### config.mk
export PLATFORM = ihp-sg13g2
export DESIGN_NAME = id_ex_stage_flat
export DESIGN_NICKNAME = d
export VERILOG_FILES = /design/src/rtl/riscv_pkg.sv /design/src/rtl/id_ex_stage_if.sv /design/src/rtl/operand_bypass.sv /design/src/rtl/id_ex_stage.sv /design/src/flat_wrapper.sv
export SDC_FILE = /design/constraint.sdc
export NUM_CORES = 1
export LEC_CHECK = 0
export BUFFER_PORTS_ARGS = -buffer_cell sg13g2_buf_2
export CAP_MARGIN = 0
export CORE_UTILIZATION = 48
export CTS_CLUSTER_DIAMETER = 120
export DETAILED_ROUTE_END_ITERATION = 6
export PLACE_DENSITY = 0.78
export SLEW_MARGIN = 20
export SYNTH_ARGS = -nofsm -noshare
export SYNTH_HDL_FRONTEND = slang
export SYNTH_SLANG_ARGS = --single-unit
### constraint.sdc
create_clock -name clk -period 1.4 [get_ports clk]
set_input_delay 0.21 -clock clk [delete_from_list [all_inputs] [get_ports clk]]
set_output_delay 0.21 -clock clk [all_outputs]
set_load 0.02 [all_outputs]
### src/rtl/riscv_pkg.sv
// Shared constants and types for the decode/execute boundary.
package riscv_pkg;
    localparam int XLEN       = 64;
    localparam int REG_ADDR_W = 5;
    localparam int CTRL_W     = 8;

    localparam logic [REG_ADDR_W-1:0] X0 = '0;

    // Field layout of the opaque control bundle; the stage passes it through untouched.
    localparam int CTRL_ALU_OP_LSB = 0;
    localparam int CTRL_ALU_OP_W   = 4;
    localparam int CTRL_BR_LSB     = 4;
    localparam int CTRL_BR_W       = 3;
    localparam int CTRL_USE_IMM    = 7;

    // What the pipeline register does on the next edge when not in reset.
    typedef enum logic [1:0] {
        ACT_CAPTURE = 2'd0,
        ACT_FLUSH   = 2'd1,
        ACT_HOLD    = 2'd2,
        ACT_BUBBLE  = 2'd3
    } stage_act_e;
endpackage

### src/rtl/id_ex_stage_if.sv
// Decode/writeback/control inputs and execute-side outputs of the ID/EX register.
interface id_ex_stage_if import riscv_pkg::*; #(
    parameter int CNT_W = 16
) ();
    logic                  id_valid;
    logic [XLEN-1:0]       id_pc;
    logic [XLEN-1:0]       id_imm;
    logic [REG_ADDR_W-1:0] id_rs1_addr;
    logic [REG_ADDR_W-1:0] id_rs2_addr;
    logic [XLEN-1:0]       id_rs1_data;
    logic [XLEN-1:0]       id_rs2_data;
    logic [REG_ADDR_W-1:0] id_rd_addr;
    logic [CTRL_W-1:0]     id_ctrl;
    logic                  id_mem_read;
    logic                  id_reg_write;
    logic                  wb_wen;
    logic [REG_ADDR_W-1:0] wb_rd_addr;
    logic [XLEN-1:0]       wb_data;
    logic                  flush;
    logic                  ex_hold;

    logic                  id_stall;
    logic                  ex_valid;
    logic                  ex_mem_read;
    logic                  ex_reg_write;
    logic [XLEN-1:0]       ex_pc;
    logic [XLEN-1:0]       ex_imm;
    logic [XLEN-1:0]       ex_rs1_data;
    logic [XLEN-1:0]       ex_rs2_data;
    logic [REG_ADDR_W-1:0] ex_rs1_addr;
    logic [REG_ADDR_W-1:0] ex_rs2_addr;
    logic [REG_ADDR_W-1:0] ex_rd_addr;
    logic [CTRL_W-1:0]     ex_ctrl;
    logic [CNT_W-1:0]      bubble_cnt;

    modport master (
        output id_valid, id_pc, id_imm, id_rs1_addr, id_rs2_addr, id_rs1_data,
               id_rs2_data, id_rd_addr, id_ctrl, id_mem_read, id_reg_write,
               wb_wen, wb_rd_addr, wb_data, flush, ex_hold,
        input  id_stall, ex_valid, ex_mem_read, ex_reg_write, ex_pc, ex_imm,
               ex_rs1_data, ex_rs2_data, ex_rs1_addr, ex_rs2_addr, ex_rd_addr,
               ex_ctrl, bubble_cnt
    );

    modport slave (
        input  id_valid, id_pc, id_imm, id_rs1_addr, id_rs2_addr, id_rs1_data,
               id_rs2_data, id_rd_addr, id_ctrl, id_mem_read, id_reg_write,
               wb_wen, wb_rd_addr, wb_data, flush, ex_hold,
        output id_stall, ex_valid, ex_mem_read, ex_reg_write, ex_pc, ex_imm,
               ex_rs1_data, ex_rs2_data, ex_rs1_addr, ex_rs2_addr, ex_rd_addr,
               ex_ctrl, bubble_cnt
    );
endinterface

### src/rtl/operand_bypass.sv
// Source operand select: x0 reads zero, a same-cycle writeback wins over the
// register file read (the file writes on the edge that captures this operand).
module operand_bypass import riscv_pkg::*; (
    input  logic [REG_ADDR_W-1:0] rs_addr,
    input  logic [XLEN-1:0]       rs_data,
    input  logic                  wb_wen,
    input  logic [REG_ADDR_W-1:0] wb_rd_addr,
    input  logic [XLEN-1:0]       wb_data,
    output logic [XLEN-1:0]       operand
);
    // Priority select; rs_addr==x0 also blocks a bogus bypass of a write to x0.
    always_comb begin
        operand = rs_data;
        if (rs_addr == X0) begin
            operand = '0;
        end else if (wb_wen && (wb_rd_addr == rs_addr)) begin
            operand = wb_data;
        end
    end
endmodule

### src/rtl/id_ex_stage.sv
// ID/EX pipeline register with writeback bypass, load-use bubble insertion,
// downstream hold, branch flush and a saturating bubble counter.
module id_ex_stage import riscv_pkg::*; #(
    parameter int CNT_W = 16
) (
    input logic         clk,
    input logic         rst,
    id_ex_stage_if.slave bus
);
    logic                  hazard;
    stage_act_e            act;
    logic [XLEN-1:0]       rs1_op;
    logic [XLEN-1:0]       rs2_op;

    logic                  ex_valid;
    logic                  ex_mem_read;
    logic                  ex_reg_write;
    logic [XLEN-1:0]       ex_pc;
    logic [XLEN-1:0]       ex_imm;
    logic [XLEN-1:0]       ex_rs1_data;
    logic [XLEN-1:0]       ex_rs2_data;
    logic [REG_ADDR_W-1:0] ex_rs1_addr;
    logic [REG_ADDR_W-1:0] ex_rs2_addr;
    logic [REG_ADDR_W-1:0] ex_rd_addr;
    logic [CTRL_W-1:0]     ex_ctrl;
    logic [CNT_W-1:0]      bubble_cnt;

    operand_bypass u_rs1_bypass (
        .rs_addr   (bus.id_rs1_addr),
        .rs_data   (bus.id_rs1_data),
        .wb_wen    (bus.wb_wen),
        .wb_rd_addr(bus.wb_rd_addr),
        .wb_data   (bus.wb_data),
        .operand   (rs1_op)
    );

    operand_bypass u_rs2_bypass (
        .rs_addr   (bus.id_rs2_addr),
        .rs_data   (bus.id_rs2_data),
        .wb_wen    (bus.wb_wen),
        .wb_rd_addr(bus.wb_rd_addr),
        .wb_data   (bus.wb_data),
        .operand   (rs2_op)
    );

    // Load-use detection and next-edge action; flush outranks hold, hold outranks the bubble.
    always_comb begin
        hazard = bus.id_valid && ex_valid && ex_mem_read && (ex_rd_addr != X0) &&
                 ((ex_rd_addr == bus.id_rs1_addr) || (ex_rd_addr == bus.id_rs2_addr));
        act = ACT_CAPTURE;
        if (bus.flush) begin
            act = ACT_FLUSH;
        end else if (bus.ex_hold) begin
            act = ACT_HOLD;
        end else if (hazard) begin
            act = ACT_BUBBLE;
        end
    end

    assign bus.id_stall = (hazard || bus.ex_hold) && !bus.flush;

    // Pipeline register update; killed slots keep their payload, only the flags drop.
    always_ff @(posedge clk) begin
        if (rst) begin
            ex_valid     <= 1'b0;
            ex_mem_read  <= 1'b0;
            ex_reg_write <= 1'b0;
            ex_pc        <= '0;
            ex_imm       <= '0;
            ex_rs1_data  <= '0;
            ex_rs2_data  <= '0;
            ex_rs1_addr  <= '0;
            ex_rs2_addr  <= '0;
            ex_rd_addr   <= '0;
            ex_ctrl      <= '0;
            bubble_cnt   <= '0;
        end else begin
            case (act)
                ACT_FLUSH: begin
                    ex_valid     <= 1'b0;
                    ex_mem_read  <= 1'b0;
                    ex_reg_write <= 1'b0;
                end
                ACT_BUBBLE: begin
                    ex_valid     <= 1'b0;
                    ex_mem_read  <= 1'b0;
                    ex_reg_write <= 1'b0;
                    if (bubble_cnt != {CNT_W{1'b1}}) begin
                        bubble_cnt <= bubble_cnt + 1'b1;
                    end
                end
                ACT_CAPTURE: begin
                    ex_valid     <= bus.id_valid;
                    ex_mem_read  <= bus.id_valid && bus.id_mem_read;
                    ex_reg_write <= bus.id_valid && bus.id_reg_write;
                    ex_pc        <= bus.id_pc;
                    ex_imm       <= bus.id_imm;
                    ex_rs1_data  <= rs1_op;
                    ex_rs2_data  <= rs2_op;
                    ex_rs1_addr  <= bus.id_rs1_addr;
                    ex_rs2_addr  <= bus.id_rs2_addr;
                    ex_rd_addr   <= bus.id_rd_addr;
                    ex_ctrl      <= bus.id_ctrl;
                end
                default: begin
                end
            endcase
        end
    end

    assign bus.ex_valid     = ex_valid;
    assign bus.ex_mem_read  = ex_mem_read;
    assign bus.ex_reg_write = ex_reg_write;
    assign bus.ex_pc        = ex_pc;
    assign bus.ex_imm       = ex_imm;
    assign bus.ex_rs1_data  = ex_rs1_data;
    assign bus.ex_rs2_data  = ex_rs2_data;
    assign bus.ex_rs1_addr  = ex_rs1_addr;
    assign bus.ex_rs2_addr  = ex_rs2_addr;
    assign bus.ex_rd_addr   = ex_rd_addr;
    assign bus.ex_ctrl      = ex_ctrl;
    assign bus.bubble_cnt   = bubble_cnt;
endmodule

### src/flat_wrapper.sv
// flat-port wrapper written by rule: the top's interface ports become plain ports
module id_ex_stage_flat import riscv_pkg::*;
#(
    parameter int CNT_W = 16
)
  (clk, rst, bus_id_valid, bus_id_pc, bus_id_imm, bus_id_rs1_addr, bus_id_rs2_addr, bus_id_rs1_data, bus_id_rs2_data, bus_id_rd_addr, bus_id_ctrl, bus_id_mem_read, bus_id_reg_write, bus_wb_wen, bus_wb_rd_addr, bus_wb_data, bus_flush, bus_ex_hold, bus_id_stall, bus_ex_valid, bus_ex_mem_read, bus_ex_reg_write, bus_ex_pc, bus_ex_imm, bus_ex_rs1_data, bus_ex_rs2_data, bus_ex_rs1_addr, bus_ex_rs2_addr, bus_ex_rd_addr, bus_ex_ctrl, bus_bubble_cnt);
  id_ex_stage_if #(.CNT_W(CNT_W)) bus_i ();
  input logic clk;
  input logic rst;
  input wire logic [$bits(bus_i.id_valid)-1:0] bus_id_valid;
  input wire logic [$bits(bus_i.id_pc)-1:0] bus_id_pc;
  input wire logic [$bits(bus_i.id_imm)-1:0] bus_id_imm;
  input wire logic [$bits(bus_i.id_rs1_addr)-1:0] bus_id_rs1_addr;
  input wire logic [$bits(bus_i.id_rs2_addr)-1:0] bus_id_rs2_addr;
  input wire logic [$bits(bus_i.id_rs1_data)-1:0] bus_id_rs1_data;
  input wire logic [$bits(bus_i.id_rs2_data)-1:0] bus_id_rs2_data;
  input wire logic [$bits(bus_i.id_rd_addr)-1:0] bus_id_rd_addr;
  input wire logic [$bits(bus_i.id_ctrl)-1:0] bus_id_ctrl;
  input wire logic [$bits(bus_i.id_mem_read)-1:0] bus_id_mem_read;
  input wire logic [$bits(bus_i.id_reg_write)-1:0] bus_id_reg_write;
  input wire logic [$bits(bus_i.wb_wen)-1:0] bus_wb_wen;
  input wire logic [$bits(bus_i.wb_rd_addr)-1:0] bus_wb_rd_addr;
  input wire logic [$bits(bus_i.wb_data)-1:0] bus_wb_data;
  input wire logic [$bits(bus_i.flush)-1:0] bus_flush;
  input wire logic [$bits(bus_i.ex_hold)-1:0] bus_ex_hold;
  output wire logic [$bits(bus_i.id_stall)-1:0] bus_id_stall;
  output wire logic [$bits(bus_i.ex_valid)-1:0] bus_ex_valid;
  output wire logic [$bits(bus_i.ex_mem_read)-1:0] bus_ex_mem_read;
  output wire logic [$bits(bus_i.ex_reg_write)-1:0] bus_ex_reg_write;
  output wire logic [$bits(bus_i.ex_pc)-1:0] bus_ex_pc;
  output wire logic [$bits(bus_i.ex_imm)-1:0] bus_ex_imm;
  output wire logic [$bits(bus_i.ex_rs1_data)-1:0] bus_ex_rs1_data;
  output wire logic [$bits(bus_i.ex_rs2_data)-1:0] bus_ex_rs2_data;
  output wire logic [$bits(bus_i.ex_rs1_addr)-1:0] bus_ex_rs1_addr;
  output wire logic [$bits(bus_i.ex_rs2_addr)-1:0] bus_ex_rs2_addr;
  output wire logic [$bits(bus_i.ex_rd_addr)-1:0] bus_ex_rd_addr;
  output wire logic [$bits(bus_i.ex_ctrl)-1:0] bus_ex_ctrl;
  output wire logic [$bits(bus_i.bubble_cnt)-1:0] bus_bubble_cnt;
  assign bus_i.id_valid = bus_id_valid;
  assign bus_i.id_pc = bus_id_pc;
  assign bus_i.id_imm = bus_id_imm;
  assign bus_i.id_rs1_addr = bus_id_rs1_addr;
  assign bus_i.id_rs2_addr = bus_id_rs2_addr;
  assign bus_i.id_rs1_data = bus_id_rs1_data;
  assign bus_i.id_rs2_data = bus_id_rs2_data;
  assign bus_i.id_rd_addr = bus_id_rd_addr;
  assign bus_i.id_ctrl = bus_id_ctrl;
  assign bus_i.id_mem_read = bus_id_mem_read;
  assign bus_i.id_reg_write = bus_id_reg_write;
  assign bus_i.wb_wen = bus_wb_wen;
  assign bus_i.wb_rd_addr = bus_wb_rd_addr;
  assign bus_i.wb_data = bus_wb_data;
  assign bus_i.flush = bus_flush;
  assign bus_i.ex_hold = bus_ex_hold;
  assign bus_id_stall = bus_i.id_stall;
  assign bus_ex_valid = bus_i.ex_valid;
  assign bus_ex_mem_read = bus_i.ex_mem_read;
  assign bus_ex_reg_write = bus_i.ex_reg_write;
  assign bus_ex_pc = bus_i.ex_pc;
  assign bus_ex_imm = bus_i.ex_imm;
  assign bus_ex_rs1_data = bus_i.ex_rs1_data;
  assign bus_ex_rs2_data = bus_i.ex_rs2_data;
  assign bus_ex_rs1_addr = bus_i.ex_rs1_addr;
  assign bus_ex_rs2_addr = bus_i.ex_rs2_addr;
  assign bus_ex_rd_addr = bus_i.ex_rd_addr;
  assign bus_ex_ctrl = bus_i.ex_ctrl;
  assign bus_bubble_cnt = bus_i.bubble_cnt;
  id_ex_stage #(.CNT_W(CNT_W)) u_core (.clk(clk), .rst(rst), .bus(bus_i));
endmodule
==> flow_summary.json <==
{
  "drv_slew": 0,
  "ys_types": 33,
  "outcome": "complete, but fails checks",
  "vias": 14719,
  "fin_area_um2": 42200,
  "timing.final.crit_share": 1.14,
  "die-height_um": 277,
  "relSlewSlack": 0.919,
  "metal4_length_um": 4490,
  "viasPerCell": 5.73,
  "ant_nets": 0,
  "die_area_um2": 76800,
  "drt_iter0_drc": 1240,
  "clk_path_buf_depth": 3,
  "final_common_cell": "buf_2",
  "criticalPathCategory": "flop to flop",
  "peakVddDrop_mv": 8.64,
  "port_buffers": 654,
  "fin_cells": 2571,
  "final_cell_mix": "buf_2, tiehi, dfrbpq_1",
  "cts_buffers": 47,
  "diodes": 0,
  "yosysTopAreaCell": "dfrbpq_1",
  "grt_pass1_vias": 14818,
  "fin_crit_ns": 1.60,
  "place.detailed.hpwl_um": 69300,
  "htreeDepth": 3,
  "dr_wl_metal3_um": 35200,
  "netlist_area_um2": 28100,
  "overflow": 0,
  "place_area_um2": 37400,
  "track_usage": 0.142,
  "areaGrowthSynthToFinish_pct": 50.1,
  "tns_ns": -39.04,
  "routed_wl_um": 87300,
  "min_path_type": "input pin to flop",
  "hold_violations": 0,
  "cts.clk_slew.worst_paths_ns": 0.03,
  "max_cap_viol_count": 0,
  "worst_setup_path_start_kind": "flop",
  "cts_sinks": 298,
  "drc": 0,
  "yosys_warnings": 1,
  "ys_ff_latch": 298,
  "start_util": 0.489,
  "fmax_ghz": 0.624,
  "wl_metal2_um": 47500,
  "worst_setup_path_end_kind": "flop",
  "place_inst": 2466,
  "clkLatencyLatePin_ns": 0.31,
  "grt_max_degree": 9,
  "die_x_um": 277,
  "design.final.nets": 2926,
  "whs_ns": 0.0946,
  "cts_tree": "built",
  "pre_cts_ws_ns": -0.329,
  "violations": "setup timing",
  "syn_area_per_cell_um2": 20.6,
  "synth_top_cell_area_share": 0.519,
  "required_ns": 1.56,
  "fin_skew_ns": 0.00840,
  "ys_top_cells_by_area": "dfrbpq_1, mux2_1, and2_1",
  "core-area_um2": 57500,
  "synth-seq-area-share": 0.519,
  "cts_root_buf": "buf_8",
  "drive_above_1_share": 0.356,
  "row_count": 63,
  "drv_fanout": 0,
  "setup_viol": 294,
  "tightest_slew_ns": 0.204,
  "cp_max_fo": 6,
  "p_per_area_nw_per_um2": 525,
  "io_pins": 655,
  "grt_pass1_wl_um": 122000,
  "worst_slack_ns": -0.201,
  "wire_per_inst_um": 34.0,
  "num_tap_cells": 0,
  "leakage_nw": 1370,
  "drtPass1Iterations": 5,
  "antenna_found_initial": 0,
  "rsz0062_at_grt": "true",
  "place_congestion": 0.626,
  "crit_arrival_ns": 1.76,
  "syn_inst": 1368
}
[layer usage]
layer	track usage	vias up	share of wire
Metal1	-	7133	-
Metal2	0.370	7003	0.54
Metal3	0.207	573	0.40
Metal4	0.00791	10	0.051
Metal5	0.000675	-	0.0015
[final timing paths]
kind,startpoint,to,slack [ns],cells past startpoint
max,u_core.bus.ex_rd_addr[4],u_core.bus.ex_rs1_data[2],-0.20,13
min,bus_id_mem_read,u_core.bus.ex_mem_read,0.09,3
max reg2reg,u_core.bus.ex_rd_addr[4],u_core.bus.ex_rs1_data[2],-0.20,13
min reg2reg,u_core.bus.ex_rs2_data[58],u_core.bus.ex_rs2_data[58],0.28,2
[critical path: stages (launching register included)]
cell      delay (ns)
dfrbpq_2        0.22
nor4_2          0.06
nand2b_1        0.07
nand4_1         0.12
buf_2           0.12
buf_2           0.08
or2_2           0.15
buf_1           0.09
buf_8           0.08
and2_2          0.09
buf_1           0.08
buf_8           0.09
buf_2           0.08
o21ai_1         0.12
[metrics by stage]
| step | utilization | power, W |
|---|---|---|
| after floorplan | - | 0.0135 |
| after global placement | 0.651 | 0.0145 |
| after detailed placement | 0.651 | 0.0145 |
| after CTS | 0.728 | 0.0221 |
| after global routing | 0.735 | 0.0227 |
| final | 0.735 | 0.0222 |
[report_power, final]
| group | switching (W) | internal [W] |
|---|---|---|
| Clock | 0.00259 | 0.00471 |
| Sequential | 0.000155 | 0.0120 |
| Combinational | 0.00125 | 0.00147 |
[cells in the mapped netlist]
cell type  count
a22oi_1        2
buf_2         13
and2_1       154
mux2_1       284
nand4_1       69
a21o_1         3
and3_1         1
nor2b_1        6
nand2_1       67
nand3_1       77
buf_4         12
inv_1          9
tiehi          1
buf_1         53
nor4_2         2
a21oi_1        7
a221oi_1       1
dfrbpq_1     298
nor4_1         7
xor2_1        18
o21ai_1      132
buf_16        21
nor2_1        20
or4_1          1
and4_1         2
nor3_1         4
nor3_2         4
nor2b_2        1
xnor2_1        7
or2_2          1
nand3b_1       1
nand2b_1      67
buf_8         23
[what timing repair did]
action | CTS | global route
gates resized for setup | 168 | 29
setup buffers | 37 | 21
hold buffers | 0 | 0
pin swaps | 89 | 14
setup endpoints to repair | 288 | 298
[registers in the layout, indices dropped and copies added (netlist names)]
| name | count |
|---|---|
| u_core.bus.ex_imm | 64 |
| u_core.bus.ex_pc | 64 |
| u_core.bus.ex_rs1_data | 64 |
| u_core.bus.ex_rs2_data | 64 |
| u_core.bus.bubble_cnt | 16 |
| u_core.bus.ex_ctrl | 8 |
| u_core.bus.ex_rd_addr | 5 |
| u_core.bus.ex_rs1_addr | 5 |
| u_core.bus.ex_rs2_addr | 5 |
| u_core.bus.ex_mem_read | 1 |
| u_core.bus.ex_reg_write | 1 |
| u_core.bus.ex_valid | 1 |
[logic make-up after synthesis]
group,count (synthesis),synth area share
xor gates and xnor gates,25,0.0129
and+or+nand+nor,484,0.158
AOI/OAI and AO/OA,145,0.0475
buffers and inverters,131,0.0789
muxes,284,0.183
other,1,0.000258
DFF,298,0.519
[layout make-up]
cell class              count  area (um2)
clock buffers              50        2070
fillers                  2322       15300
inverters                   9        49.0
multi-input cells         938       11300
flip-flops and latches    298       14600
tie cells                 298        2160
repair buffers            978       12000
Note: power is estimated with default switching activity, not from simulation.
